--- src/rtl/glb_cfg_initiator_if.sv ---
// Bus interfaces for the global cfg initiator.
//   glb_host_if : host PIO request/response channel (valid/ready both ways).
//                 master = host, slave = cfg initiator.
//   glb_cfg_if  : tile configuration bus into the westmost tile.
//                 master = cfg initiator, slave = tile chain.

interface glb_host_if #(
    parameter int unsigned ADDR_W = 12,
    parameter int unsigned DATA_W = 32
);
    logic              req_valid;
    logic              req_ready;
    logic              req_write;
    logic [ADDR_W-1:0] req_addr;
    logic [DATA_W-1:0] req_data;
    logic              resp_valid;
    logic              resp_ready;
    logic [DATA_W-1:0] resp_data;
    logic              resp_err;

    modport master (
        output req_valid, req_write, req_addr, req_data, resp_ready,
        input  req_ready, resp_valid, resp_data, resp_err
    );

    modport slave (
        input  req_valid, req_write, req_addr, req_data, resp_ready,
        output req_ready, resp_valid, resp_data, resp_err
    );
endinterface

interface glb_cfg_if #(
    parameter int unsigned ADDR_W = 12,
    parameter int unsigned DATA_W = 32
);
    logic              cfg_wr_clk_en;
    logic              cfg_wr_en;
    logic [ADDR_W-1:0] cfg_wr_addr;
    logic [DATA_W-1:0] cfg_wr_data;
    logic              cfg_rd_clk_en;
    logic              cfg_rd_en;
    logic [ADDR_W-1:0] cfg_rd_addr;
    logic [DATA_W-1:0] cfg_rd_data;
    logic              cfg_rd_data_valid;

    modport master (
        output cfg_wr_clk_en, cfg_wr_en, cfg_wr_addr, cfg_wr_data,
               cfg_rd_clk_en, cfg_rd_en, cfg_rd_addr,
        input  cfg_rd_data, cfg_rd_data_valid
    );

    modport slave (
        input  cfg_wr_clk_en, cfg_wr_en, cfg_wr_addr, cfg_wr_data,
               cfg_rd_clk_en, cfg_rd_en, cfg_rd_addr,
        output cfg_rd_data, cfg_rd_data_valid
    );
endinterface

--- src/rtl/glb_cfg_initiator.sv ---
// Master end of the tile configuration bus. Takes one host PIO request at a
// time, sequences cfg clock-enable / strobe / address / data toward the tile
// chain, waits (with timeout) for read data, and returns one response.
// Ports:
//   clk, reset : single clock, asynchronous active-high reset
//   host       : glb_host_if.slave  - request in, response out
//   cfg        : glb_cfg_if.master  - cfg write/read bus to the tiles
// All outputs are registered.

module glb_cfg_initiator #(
    parameter int unsigned CFG_ADDR_WIDTH = 12,
    parameter int unsigned CFG_DATA_WIDTH = 32,
    parameter int unsigned RD_TIMEOUT     = 63
) (
    input  logic       clk,
    input  logic       reset,
    glb_host_if.slave  host,
    glb_cfg_if.master  cfg
);

    localparam int unsigned TO_WIDTH = $clog2(RD_TIMEOUT + 1);

    typedef enum logic [2:0] {
        IDLE,
        WR_SETUP,
        WR_ISSUE,
        RD_SETUP,
        RD_ISSUE,
        RD_WAIT,
        RESP
    } state_t;

    state_t                    state;
    logic [TO_WIDTH-1:0]       to_cnt;
    logic [CFG_ADDR_WIDTH-1:0] addr_q;
    logic [CFG_DATA_WIDTH-1:0] data_q;

    // Sequencer: every output is updated here alongside the state transition.
    always_ff @(posedge clk or posedge reset) begin
        if (reset) begin
            state              <= IDLE;
            to_cnt             <= '0;
            addr_q             <= '0;
            data_q             <= '0;
            host.req_ready     <= 1'b1;
            host.resp_valid    <= 1'b0;
            host.resp_data     <= '0;
            host.resp_err      <= 1'b0;
            cfg.cfg_wr_clk_en  <= 1'b0;
            cfg.cfg_wr_en      <= 1'b0;
            cfg.cfg_wr_addr    <= '0;
            cfg.cfg_wr_data    <= '0;
            cfg.cfg_rd_clk_en  <= 1'b0;
            cfg.cfg_rd_en      <= 1'b0;
            cfg.cfg_rd_addr    <= '0;
        end else begin
            case (state)
                // req_ready is high exactly while in IDLE, so valid alone is the handshake.
                IDLE: begin
                    if (host.req_valid) begin
                        addr_q         <= host.req_addr;
                        data_q         <= host.req_data;
                        host.req_ready <= 1'b0;
                        if (host.req_write) begin
                            state             <= WR_SETUP;
                            cfg.cfg_wr_clk_en <= 1'b1;
                        end else begin
                            state             <= RD_SETUP;
                            cfg.cfg_rd_clk_en <= 1'b1;
                        end
                    end
                end

                WR_SETUP: begin
                    state           <= WR_ISSUE;
                    cfg.cfg_wr_en   <= 1'b1;
                    cfg.cfg_wr_addr <= addr_q;
                    cfg.cfg_wr_data <= data_q;
                end

                WR_ISSUE: begin
                    state             <= RESP;
                    cfg.cfg_wr_clk_en <= 1'b0;
                    cfg.cfg_wr_en     <= 1'b0;
                    cfg.cfg_wr_addr   <= '0;
                    cfg.cfg_wr_data   <= '0;
                    host.resp_valid   <= 1'b1;
                    host.resp_data    <= '0;
                    host.resp_err     <= 1'b0;
                end

                RD_SETUP: begin
                    state           <= RD_ISSUE;
                    cfg.cfg_rd_en   <= 1'b1;
                    cfg.cfg_rd_addr <= addr_q;
                end

                RD_ISSUE: begin
                    state           <= RD_WAIT;
                    cfg.cfg_rd_en   <= 1'b0;
                    cfg.cfg_rd_addr <= '0;
                    to_cnt          <= '0;
                end

                // Returned data takes priority over a timeout landing in the same cycle.
                RD_WAIT: begin
                    if (cfg.cfg_rd_data_valid) begin
                        state             <= RESP;
                        cfg.cfg_rd_clk_en <= 1'b0;
                        host.resp_valid   <= 1'b1;
                        host.resp_data    <= cfg.cfg_rd_data;
                        host.resp_err     <= 1'b0;
                    end else if (to_cnt == TO_WIDTH'(RD_TIMEOUT - 1)) begin
                        state             <= RESP;
                        cfg.cfg_rd_clk_en <= 1'b0;
                        host.resp_valid   <= 1'b1;
                        host.resp_data    <= '0;
                        host.resp_err     <= 1'b1;
                    end else begin
                        to_cnt <= to_cnt + TO_WIDTH'(1);
                    end
                end

                // Response held stable until consumed; no new request in the consume cycle.
                RESP: begin
                    if (host.resp_ready) begin
                        state           <= IDLE;
                        host.resp_valid <= 1'b0;
                        host.resp_data  <= '0;
                        host.resp_err   <= 1'b0;
                        host.req_ready  <= 1'b1;
                    end
                end

                default: begin
                    state          <= IDLE;
                    host.req_ready <= 1'b1;
                end
            endcase
        end
    end

endmodule

--- src/flat_wrapper.sv ---
// flat-port wrapper written by rule: the top's interface ports become plain ports
module glb_cfg_initiator_flat 
#(
    parameter int unsigned CFG_ADDR_WIDTH = 12,
    parameter int unsigned CFG_DATA_WIDTH = 32,
    parameter int unsigned RD_TIMEOUT     = 63
)
  (clk, reset, host_req_valid, host_req_write, host_req_addr, host_req_data, host_resp_ready, host_req_ready, host_resp_valid, host_resp_data, host_resp_err, cfg_cfg_wr_clk_en, cfg_cfg_wr_en, cfg_cfg_wr_addr, cfg_cfg_wr_data, cfg_cfg_rd_clk_en, cfg_cfg_rd_en, cfg_cfg_rd_addr, cfg_cfg_rd_data, cfg_cfg_rd_data_valid);
  glb_host_if #(.ADDR_W((12)), .DATA_W((32))) host_i ();
  glb_cfg_if #(.ADDR_W((12)), .DATA_W((32))) cfg_i ();
  input  logic clk;
  input  logic reset;
  input wire logic [$bits(host_i.req_valid)-1:0] host_req_valid;
  input wire logic [$bits(host_i.req_write)-1:0] host_req_write;
  input wire logic [$bits(host_i.req_addr)-1:0] host_req_addr;
  input wire logic [$bits(host_i.req_data)-1:0] host_req_data;
  input wire logic [$bits(host_i.resp_ready)-1:0] host_resp_ready;
  output wire logic [$bits(host_i.req_ready)-1:0] host_req_ready;
  output wire logic [$bits(host_i.resp_valid)-1:0] host_resp_valid;
  output wire logic [$bits(host_i.resp_data)-1:0] host_resp_data;
  output wire logic [$bits(host_i.resp_err)-1:0] host_resp_err;
  output wire logic [$bits(cfg_i.cfg_wr_clk_en)-1:0] cfg_cfg_wr_clk_en;
  output wire logic [$bits(cfg_i.cfg_wr_en)-1:0] cfg_cfg_wr_en;
  output wire logic [$bits(cfg_i.cfg_wr_addr)-1:0] cfg_cfg_wr_addr;
  output wire logic [$bits(cfg_i.cfg_wr_data)-1:0] cfg_cfg_wr_data;
  output wire logic [$bits(cfg_i.cfg_rd_clk_en)-1:0] cfg_cfg_rd_clk_en;
  output wire logic [$bits(cfg_i.cfg_rd_en)-1:0] cfg_cfg_rd_en;
  output wire logic [$bits(cfg_i.cfg_rd_addr)-1:0] cfg_cfg_rd_addr;
  input wire logic [$bits(cfg_i.cfg_rd_data)-1:0] cfg_cfg_rd_data;
  input wire logic [$bits(cfg_i.cfg_rd_data_valid)-1:0] cfg_cfg_rd_data_valid;
  assign host_i.req_valid = host_req_valid;
  assign host_i.req_write = host_req_write;
  assign host_i.req_addr = host_req_addr;
  assign host_i.req_data = host_req_data;
  assign host_i.resp_ready = host_resp_ready;
  assign host_req_ready = host_i.req_ready;
  assign host_resp_valid = host_i.resp_valid;
  assign host_resp_data = host_i.resp_data;
  assign host_resp_err = host_i.resp_err;
  assign cfg_cfg_wr_clk_en = cfg_i.cfg_wr_clk_en;
  assign cfg_cfg_wr_en = cfg_i.cfg_wr_en;
  assign cfg_cfg_wr_addr = cfg_i.cfg_wr_addr;
  assign cfg_cfg_wr_data = cfg_i.cfg_wr_data;
  assign cfg_cfg_rd_clk_en = cfg_i.cfg_rd_clk_en;
  assign cfg_cfg_rd_en = cfg_i.cfg_rd_en;
  assign cfg_cfg_rd_addr = cfg_i.cfg_rd_addr;
  assign cfg_i.cfg_rd_data = cfg_cfg_rd_data;
  assign cfg_i.cfg_rd_data_valid = cfg_cfg_rd_data_valid;
  glb_cfg_initiator #(.CFG_ADDR_WIDTH(CFG_ADDR_WIDTH), .CFG_DATA_WIDTH(CFG_DATA_WIDTH), .RD_TIMEOUT(RD_TIMEOUT)) u_core (.clk(clk), .reset(reset), .host(host_i), .cfg(cfg_i));
endmodule
--- config.mk ---
export PLATFORM = asap7
export DESIGN_NAME = glb_cfg_initiator_flat
export DESIGN_NICKNAME = d
export VERILOG_FILES = /design/src/rtl/glb_cfg_initiator_if.sv /design/src/rtl/glb_cfg_initiator.sv /design/src/flat_wrapper.sv
export SDC_FILE = /design/constraint.sdc
export NUM_CORES = 1
export LEC_CHECK = 0
export BUFFER_PORTS_ARGS = -buffer_cell BUFx2_ASAP7_75t_R
export CORE_AREA = 0.8 0.8 13.9 14.1
export CORNER = BC
export DETAILED_ROUTE_END_ITERATION = 10
export DIE_AREA = 0 0 14.7 14.9
export GPL_TIMING_DRIVEN = 0
export PLACE_DENSITY = 0.79
export SLEW_MARGIN = 25
export SYNTH_ARGS = -nofsm -noshare
export SYNTH_HDL_FRONTEND = slang
export SYNTH_SLANG_ARGS = --single-unit
--- constraint.sdc ---
# times in ps, capacitances in fF
create_clock -name clk -period 490 [get_ports clk]
set_input_delay 73.5 -clock clk [delete_from_list [all_inputs] [get_ports clk]]
set_output_delay 73.5 -clock clk [all_outputs]
set_load 1 [all_outputs]
# Yosys cells after proc, flatten, opt, wreduce, memory -nomap -nowiden

Cells that the tools add are included.

Flip-flop bits (word level): 148
Input port bits: 82
Output and inout port bits: 95
Word-level logic and storage cells: 81

Add/subtract/negate cells: 1
Eq/ne operators: 14
Multiplexer cells: 35
Bitwise gates (word level): 1
Reductions and logical operators: 15

Operator list:

| operator                                                                | count |
|---|---|
| 32-bit two-way mux                                                      | 3 |
| 32-bit one-hot mux with 3 select lines                                  | 1 |
| 32-bit one-hot mux with 2 select lines                                  | 1 |
| 12-bit one-hot mux with 2 select lines                                  | 2 |
| 3-bit one-hot mux with 7 select lines                                   | 1 |
| 3-bit AND reduction                                                     | 5 |
| 1-bit two-way mux                                                       | 12 |
| 3-bit two-way mux                                                       | 4 |
| 6-bit two-way mux                                                       | 2 |
| 2-bit inequality test, second input constant                            | 6 |
| 6-bit one-hot mux with 2 select lines                                   | 1 |
| 2-bit nonzero test                                                      | 5 |
| 3-bit equality test, second input constant                              | 3 |
| 1-bit one-hot mux with 3 select lines                                   | 3 |
| 1-bit one-hot mux with 2 select lines                                   | 4 |
| 6-bit by 1-bit adder with 6-bit output, second input constant           | 1 |
| 3-bit by 2-bit equality test with 1-bit output, second input constant   | 2 |
| 6-bit equality test, second input constant                              | 1 |
| 5-bit OR reduction                                                      | 1 |
| 4-bit AND reduction                                                     | 1 |
| 3-bit by 1-bit equality test with 1-bit output, second input constant   | 1 |
| 3-bit zero test                                                         | 1 |
| 3-bit by 2-bit inequality test with 1-bit output, second input constant | 1 |
| 3-bit nonzero test                                                      | 1 |
| 3 further kinds                                                         | 3 |

# Longest topological paths before layout

Gate-level depths: netlist of run 1.

Depth in word-level cells: 4
Gate-level depth with buffers: 6
Depth with buffers taken out: 4

# Least setup slack after synthesis of run 1

No wires, ideal clock.

Path type: input-to-reg
Start point: in host_req_valid
End point: reg u_core.addr_q[10]
Library setup time: 14.7 ps
Arrival time: 172.4 ps
Required time: 475.3 ps
Path slack: 302.9 ps
Cell stages on the path: 6
Path through: INVx1 > OR3x1 > BUFx2 > BUFx2 > NAND2x1 > OA21x2

Word-level cells in the longest chain between the ends: 1

RTL lines:

| item                          | line                    | RTL |
|---|---|---|
| start: declaration            | flat_wrapper.sv:13      | `input wire logic [$bits(host_i.req_valid)-1:0] host_req_valid;` |
| 2-bit AND reduction (no line) | -                       |  |
| end signal: assignment        | glb_cfg_initiator.sv:61 | `addr_q <= host.req_addr;` |
| end: declaration              | glb_cfg_initiator.sv:35 | `logic [CFG_ADDR_WIDTH-1:0] addr_q;` |

No other way between the ends.
A chain may end at the register's enable or synchronous reset.

# Final worst setup path of run 1

Start point: reg, netlist name u_core.host.req_ready
End point: out host_req_ready

RTL lines:

| item             | line               | RTL |
|---|---|---|
| end: declaration | flat_wrapper.sv:18 | `output wire logic [$bits(host_i.req_ready)-1:0] host_req_ready;` |

No word-level cell between the ends.

==> results of run 1 <==
==> sequential cells by signal, summed over array words and instances, names as in the netlist <==
name,count
u_core.addr_q,12
u_core.cfg.cfg_rd_addr,12
u_core.cfg.cfg_rd_clk_en,1
u_core.cfg.cfg_rd_en,1
u_core.cfg.cfg_wr_addr,12
u_core.cfg.cfg_wr_clk_en,1
u_core.cfg.cfg_wr_data,32
u_core.cfg.cfg_wr_en,1
u_core.data_q,32
u_core.host.req_ready,1
u_core.host.resp_data,32
u_core.host.resp_err,1
u_core.host.resp_valid,1
u_core.state,3
u_core.to_cnt,6
==> area by class of cell <==
| cell class | instances | area share, % |
|---|---|---|
| Buffer | 36 | 2.53 |
| Clock buffer | 23 | 3.55 |
| Clock inverter | 7 | 0.477 |
| Inverter | 108 | 3.99 |
| Multi-Input combinational cell | 244 | 23.0 |
| Sequential cell | 148 | 47.1 |
| Tap cell | 98 | 2.40 |
| Tie cell | 148 | 5.43 |
| Timing Repair Buffer | 179 | 11.6 |
==> Yosys cell counts <==
| master | count | area share (%) |
|---|---|---|
| DFFASRHQNx1 | 148 | 61 |
| INVx1 | 108 | 5.2 |
| OAI22x1 | 58 | 9.3 |
| NAND2x1 | 51 | 4.9 |
| OA21x2 | 51 | 5.7 |
| AO32x1 | 32 | 4.1 |
| BUFx2 | 23 | 1.8 |
| BUFx3 | 9 | 0.86 |
| AND2x2 | 6 | 0.58 |
| AND3x1 | 6 | 0.58 |
| AO21x1 | 6 | 0.58 |
| NOR2x1 | 6 | 0.58 |
| OR3x1 | 6 | 0.58 |
| AND4x1 | 3 | 0.34 |
| BUFx6f | 3 | 0.48 |
| OAI21x1 | 3 | 0.38 |
| AO221x1 | 2 | 0.32 |
| AOI21x1 | 2 | 0.26 |
| OA211x2 | 2 | 0.26 |
| OR2x2 | 2 | 0.19 |
| OR4x1 | 2 | 0.22 |
| AND5x1 | 1 | 0.13 |
| AO211x2 | 1 | 0.26 |
| AOI22x1 | 1 | 0.16 |
| BUFx4f | 1 | 0.13 |
| OA221x2 | 1 | 0.26 |
| OA22x2 | 1 | 0.16 |
| OA31x2 | 1 | 0.24 |
| TIEHIx1 | 1 | 0.048 |
==> power by group <==
group	leakage, nW	switching (mW)	internal [mW]
clock	4.35	0.175	0.245
combinational	30.1	0.417	0.424
sequential	16.8	0.163	0.726
total	51.2	0.755	1.40
==> per-layer routing <==
layer	up-vias	track usage (%)	part of all wire, %
M1	2337	-	-
M2	3602	24.7	31
M3	553	22.4	50
M4	128	3.73	12
M5	0	5.20	6.5
M6	0	0	0
M7	-	0	0
==> kinds of logic (layout without fill, tap and decap cells) <==
group,after synthesis,in the layout,synth area share (%)
AOI/OAI and AO/OA,161,161,21.9
and+or+nand+nor,83,83,8.07
buffers and inverters,144,353,8.48
DFF,148,148,61.5
other,1,148,0.0479
==> worst max-delay path by stage <==
stage | start | to | slack, ps | cells past startpoint
finish | u_core.host.req_ready$_DFFE_PP1P_ | host_req_ready | 282 | 2
CTS | u_core.host.req_ready$_DFFE_PP1P_ | host_req_ready | 280 | 2
global route | u_core.host.req_ready$_DFFE_PP1P_ | host_req_ready | 276 | 2
global placement | reset | u_core.host.req_ready$_DFFE_PP1P_ | -55 | 2
detailed placement | host_req_valid | u_core.data_q[14]$_DFFE_PP0P_ | 267 | 7
floorplan | reset | u_core.host.req_ready$_DFFE_PP1P_ | 32 | 1
==> worst max-delay path, stage by stage, from the launching register on <==
cell,delay [ps]
DFFASRHQNx1,49
INVx1,10
BUFx2,14
==> flow_summary.yaml, run 1 <==
finish:
  seq_area_um2: 56.1
  final_common_cell: "BUFx2"
  multiInputGateArea_um2: 27.4
  syn_to_final_growth_pct: 30.6
  fill_cells: 864
  fin_util_pct: 68.9
  final_nets: 964
  final_cell_mix: "BUFx2 (202), DFFASRHQNx1 (148), TIEHIx1 (148)"
  final_layout_size_suffix_gt1_share_pct: 34.8
  diodes: 0
  instances_no_fill: 991
  final_area_um2: 119
worst_setup_path:
  path_class: "register to output port"
  r2r-end: "u_core.cfg.cfg_wr_data[1]$_DFFE_PP0P_"
  cp-start-kind: "register"
  rr_startpoint: "u_core.state[0]$_DFFE_PP0P_"
  arrival_ps: 135
  cp_data_required_time_ps: 417
  endpoint_kind: "output port"
  worstPathMaxFanout: 3
  r2r_cells: 6
  r2r_slack_ps: 282
timing:
  layout_setup_ws_ps: 282
  finClkSkew_ps: 4.24
  tightest_slew_ps: 90.3
  fmax_ghz: 4.80
  slew_viol_final: 0
  tns_ps: 0
  holdWs_ps: 25.2
  maxSlewHeadroom_pct: 71.8
  min_period_ps: 208
  setup_viol: 0
  finalHoldViolCount: 0
  post-route-period-util_pct: 42.5
  rsz0062_at_grt: "false"
detailed_routing:
  wl_m2_um: 612
  postRouteAntennaNets: 0
  m4_length_um: 234
  drc: 0
  drtIter0Drc: 211
  routed_wl_um: 1960
  vias_per_cell: 6.68
  route.m3.wl_um: 987
  avgRoutedWirePerCell_um: 1.98
  drtPass1Iterations: 4
  vias: 6620
clock_tree:
  cts_setup_buffers: 0
  ctsRootBufferMaster: "BUFx4"
  cts-resized-gates: 0
  cts_made_buffers: 17
  cts.clk_slew.worst_paths_ps: 13
  worstSkewPairLatency_ps: 62
  htreeDepth: 4
  postCtsHoldBufs: 0
  cts_tree: "built"
  clockBufferDepth: 2
  clock_sinks: 148
die:
  rows: 49
  core_um2: 173
  pin_count: 177
  die_area_um2: 219
  die_w_um: 14.7
  die_y_um: 14.9
  initial_core_util_pct: 52.8
placement:
  placed_area_um2: 114
  gp_congestion: 0.597
  pre_cts_slack_ps: 267
  placed_cells: 961
  portBuffers: 176
  dp_hpwl_um: 1450
synthesis:
  netlist_area_um2: 91.3
  ys_seq_area_share_pct: 61.5
  synth_seq_cells: 148
  syn_area_per_cell_um2: 0.170
  yosysWarnings: 1
  synthCells: 537
  ys_types: 29
power_and_ir_drop:
  p_total_mw: 2.15
  p_per_area_nw_per_um2: 18000
  p_leak_nw: 51.2
  peakVddDrop_mv: 4.77
global_routing:
  grt_use_total_pct: 11.3
  overflow: 0
  grt_pass1_vias: 6544
  grt_max_degree: 45
  grt_pass1_wl_um: 3200
outcome:
  status: "finished clean"
flow_run:
  cap_violations: 0
hold_path:
  worstHoldStart: "cfg_cfg_rd_data[30]"
  hold_path.class: "input port to register"
  min_to: "u_core.host.resp_data[30]$_DFFE_PP0P_"
  whs_path_depth: 2
(Power assumes the default switching activity.)
==> run 2: changes to the inputs <==
--- a/config.mk
+++ b/config.mk
@@ -6,12 +6,12 @@
 export NUM_CORES = 1
 export LEC_CHECK = 0
 export BUFFER_PORTS_ARGS = -buffer_cell BUFx2_ASAP7_75t_R
-export CORE_AREA = 0.8 0.8 13.9 14.1
+export CORE_AREA = 0.8 0.8 14.6 14.8
 export CORNER = BC
 export DETAILED_ROUTE_END_ITERATION = 10
-export DIE_AREA = 0 0 14.7 14.9
+export DIE_AREA = 0 0 15.4 15.6
 export GPL_TIMING_DRIVEN = 0
-export PLACE_DENSITY = 0.79
+export PLACE_DENSITY = 0.75
 export SLEW_MARGIN = 25
 export SYNTH_ARGS = -nofsm -noshare
 export SYNTH_HDL_FRONTEND = slang
==> constraint.sdc (replaced) <==
# times in ps, capacitances in fF
create_clock -name clk -period 170 [get_ports clk]
set_input_delay 25.5 -clock clk [delete_from_list [all_inputs] [get_ports clk]]
set_output_delay 25.5 -clock clk [all_outputs]
set_load 1 [all_outputs]
==> run 2 against run 1 <==
The run now ends with setup timing unresolved; core utilization rose by 5.9 points; critical path depth rose by 3; via count rose by 18%; clock power rose to 3.0 times the previous value; total power rose to 3.2 times the previous value; flip-flop and latch count did not move; critical endpoint is now u_core.host.resp_data[10]$_DFFE_PP0P_; largest cell class unchanged.
==> flow_summary.yaml, run 2 (synthesis results as in run 1) <==
die:
  initial_core_util_pct: 48.1
  die_w_um: 15.4
  pin_count: 177
  rows: 51
  die_area_um2: 240
  die_y_um: 15.6
  core_um2: 190
power_and_ir_drop:
  combPwrFrac_pct: 45.1
  clkPwrFrac_pct: 18.3
  p_seq_share_pct: 36.6
  p_int_mw: 4.58
  p_switching_mw: 2.39
  peakVddDrop_mv: 13.4
  p_per_area_nw_per_um2: 49100
  p_sw_share_pct: 34.3
  p_leak_nw: 71.5
outcome:
  status: "finished, violations left"
  violations: "setup timing"
detailed_routing:
  drtIter0Drc: 169
  vias_per_cell: 6.34
  avgRoutedWirePerCell_um: 1.88
  routed_wl_um: 2310
  drtPass1Iterations: 4
  drc: 0
  vias: 7799
  postRouteAntennaNets: 0
timing:
  layout_setup_ws_ps: -13.1
  holdWs_ps: 2.11
  setup_viol: 126
  post-route-period-util_pct: 108
  finClkSkew_ps: 4.12
  slew_viol_final: 0
  tightest_slew_ps: 100
  rsz0062_at_grt: "true"
  min_period_ps: 183
  maxSlewHeadroom_pct: 68.7
  fmax_ghz: 5.46
  finalHoldViolCount: 0
placement:
  gp_congestion: 0.547
  pre_cts_slack_ps: -23.8
  dp_hpwl_um: 1370
  portBuffers: 176
global_routing:
  grt_pass1_vias: 7308
  overflow: 0
  grt_max_degree: 57
  grt_pass1_wl_um: 3620
  grt_use_total_pct: 11.5
worst_setup_path:
  r2r_slack_ps: -13
  startpoint: "u_core.to_cnt[3]$_DFFE_PP0P_"
  cpPeakStageDelay_ps: 43
  path_class: "register to register"
  critical_path.top_delay_family: "compound AO/OA/AOI/OAI gates"
  worstPathMaxFanout: 8
  r2r-end: "u_core.host.resp_data[10]$_DFFE_PP0P_"
  arrival_ps: 238
  crit_buf_inv: 1
  cp_num_cells: 5
  endpoint: "u_core.host.resp_data[10]$_DFFE_PP0P_"
  r2r_cells: 5
  crit_path_top_delay_cell: "DFFASRHQNx1"
  endpoint_kind: "register"
  cp-start-kind: "register"
  worstPathCellList: "OR4x1, OA31x2, OA21x2, BUFx6f, AO32x1"
  rr_startpoint: "u_core.to_cnt[3]$_DFFE_PP0P_"
  cp_data_required_time_ps: 225
finish:
  fill_cells: 791
  final_layout_size_suffix_gt1_share_pct: 49.1
  diodes: 0
  final_common_cell: "BUFx2"
  syn_to_final_growth_pct: 55.5
  reg_top3: "u_core.cfg.cfg_wr_data: 32 flops, u_core.data_q: 32 flops, u_core.host.resp_data: 32 flops"
  final_nets: 1198
  final_cell_mix: "BUFx2 (379), DFFASRHQNx1 (148), TIEHIx1 (148)"
clock_tree:
  cts_tree: "built"
  worstSkewPairLatency_ps: 62
  cts_made_buffers: 17
  ctsRootBufferMaster: "BUFx4"
  clockBufferDepth: 2
  clock_sinks: 148
  htreeDepth: 4
  cts.clk_slew.worst_paths_ps: 12
flow_run:
  cap_violations: 0
hold_path:
  hold_path.class: "input port to register"
==> run 2: cell count changes in the layout (fill, tap and decap cells not counted), sizes merged <==
cell / delta
BUF: +233
CKINVDC: +1
INV: +1
==> run 2: timing repair <==
| item | CTS | global route |
|---|---|---|
| pin swaps | 9 | 10 |
| gates resized for setup | 65 | 20 |
| setup endpoints to repair | 136 | 138 |
| cloned | 7 | 3 |
| hold buffers | 172 | 24 |
| endpoints found under the hold margin | 130 | 24 |
| setup buffers | 26 | 5 |
==> run 2: metrics by stage <==
step,util [%],area (µm²),TNS [ps],instances,total power [mW]
floorplan,-,98.4,-466,684,4.34
global placement,60.2,114,-1960,962,5.02
detailed placement,60.6,115,-1928,964,5.04
CTS,73.3,139,-486,1200,6.84
global route,74.8,142,-1607,1230,7.18
finish,74.8,142,-1122,1230,6.97
==> run 2: cell type report <==
class | instances | area [µm²] | share of cell area [%]
clock buffer | 22 | 4.32 | 3.04
tap | 102 | 2.97 | 2.10
inverter | 108 | 4.83 | 3.40
multi-input combinational | 244 | 27.7 | 19.5
timing repair buffer | 414 | 32.5 | 22.9
sequential | 148 | 56.1 | 39.5
tie | 148 | 6.47 | 4.56
clock inverter | 9 | 1.01 | 0.709
buffer | 35 | 6.01 | 4.23
==> run 2: worst min path at each step <==
stage,startpoint,endpoint,slack [ps],depth (start not counted)
2_1_floorplan,cfg_cfg_rd_data_valid,u_core.host.resp_data[29]$_DFFE_PP0P_,30,1
3_3_place_gp,u_core.cfg.cfg_rd_addr[6]$_DFFE_PP0P_,u_core.cfg.cfg_rd_addr[6]$_DFFE_PP0P_,39,1
3_5_place_dp,u_core.cfg.cfg_wr_data[22]$_DFFE_PP0P_,u_core.cfg.cfg_wr_data[22]$_DFFE_PP0P_,39,1
4_1_cts,host_req_addr[1],u_core.addr_q[1]$_DFFE_PP0P_,0.03,4
5_1_grt,host_req_addr[10],u_core.addr_q[10]$_DFFE_PP0P_,0.03,4
6_report,host_req_data[16],u_core.data_q[16]$_DFFE_PP0P_,2,4
==> run 2: per-layer routing <==
metal	track usage, %	up-vias	wire [µm]
M1	-	2806	-
M2	25.5	4246	773
M3	24.2	610	1210
M4	3.07	137	212
M5	3.87	0	111
M6	0	0	0
M7	0	-	0
==> run 2: worst min-delay path, delay by kind of cell <==
kind                   cells  cell delay [ps]
buffers and inverters      3               35
AO/OA/AOI/OAI              1               16
==> run 2: power by group through the flow <==
stage | clock, mW | sequential (mW) | combinational (mW)
after global placement | 0 | 2.59 | 2.43
after CTS | 1.29 | 2.54 | 3.01
final | 1.28 | 2.55 | 3.15
after global routing | 1.33 | 2.58 | 3.27
after floorplan | 0 | 2.54 | 1.80
after detailed placement | 0 | 2.58 | 2.46
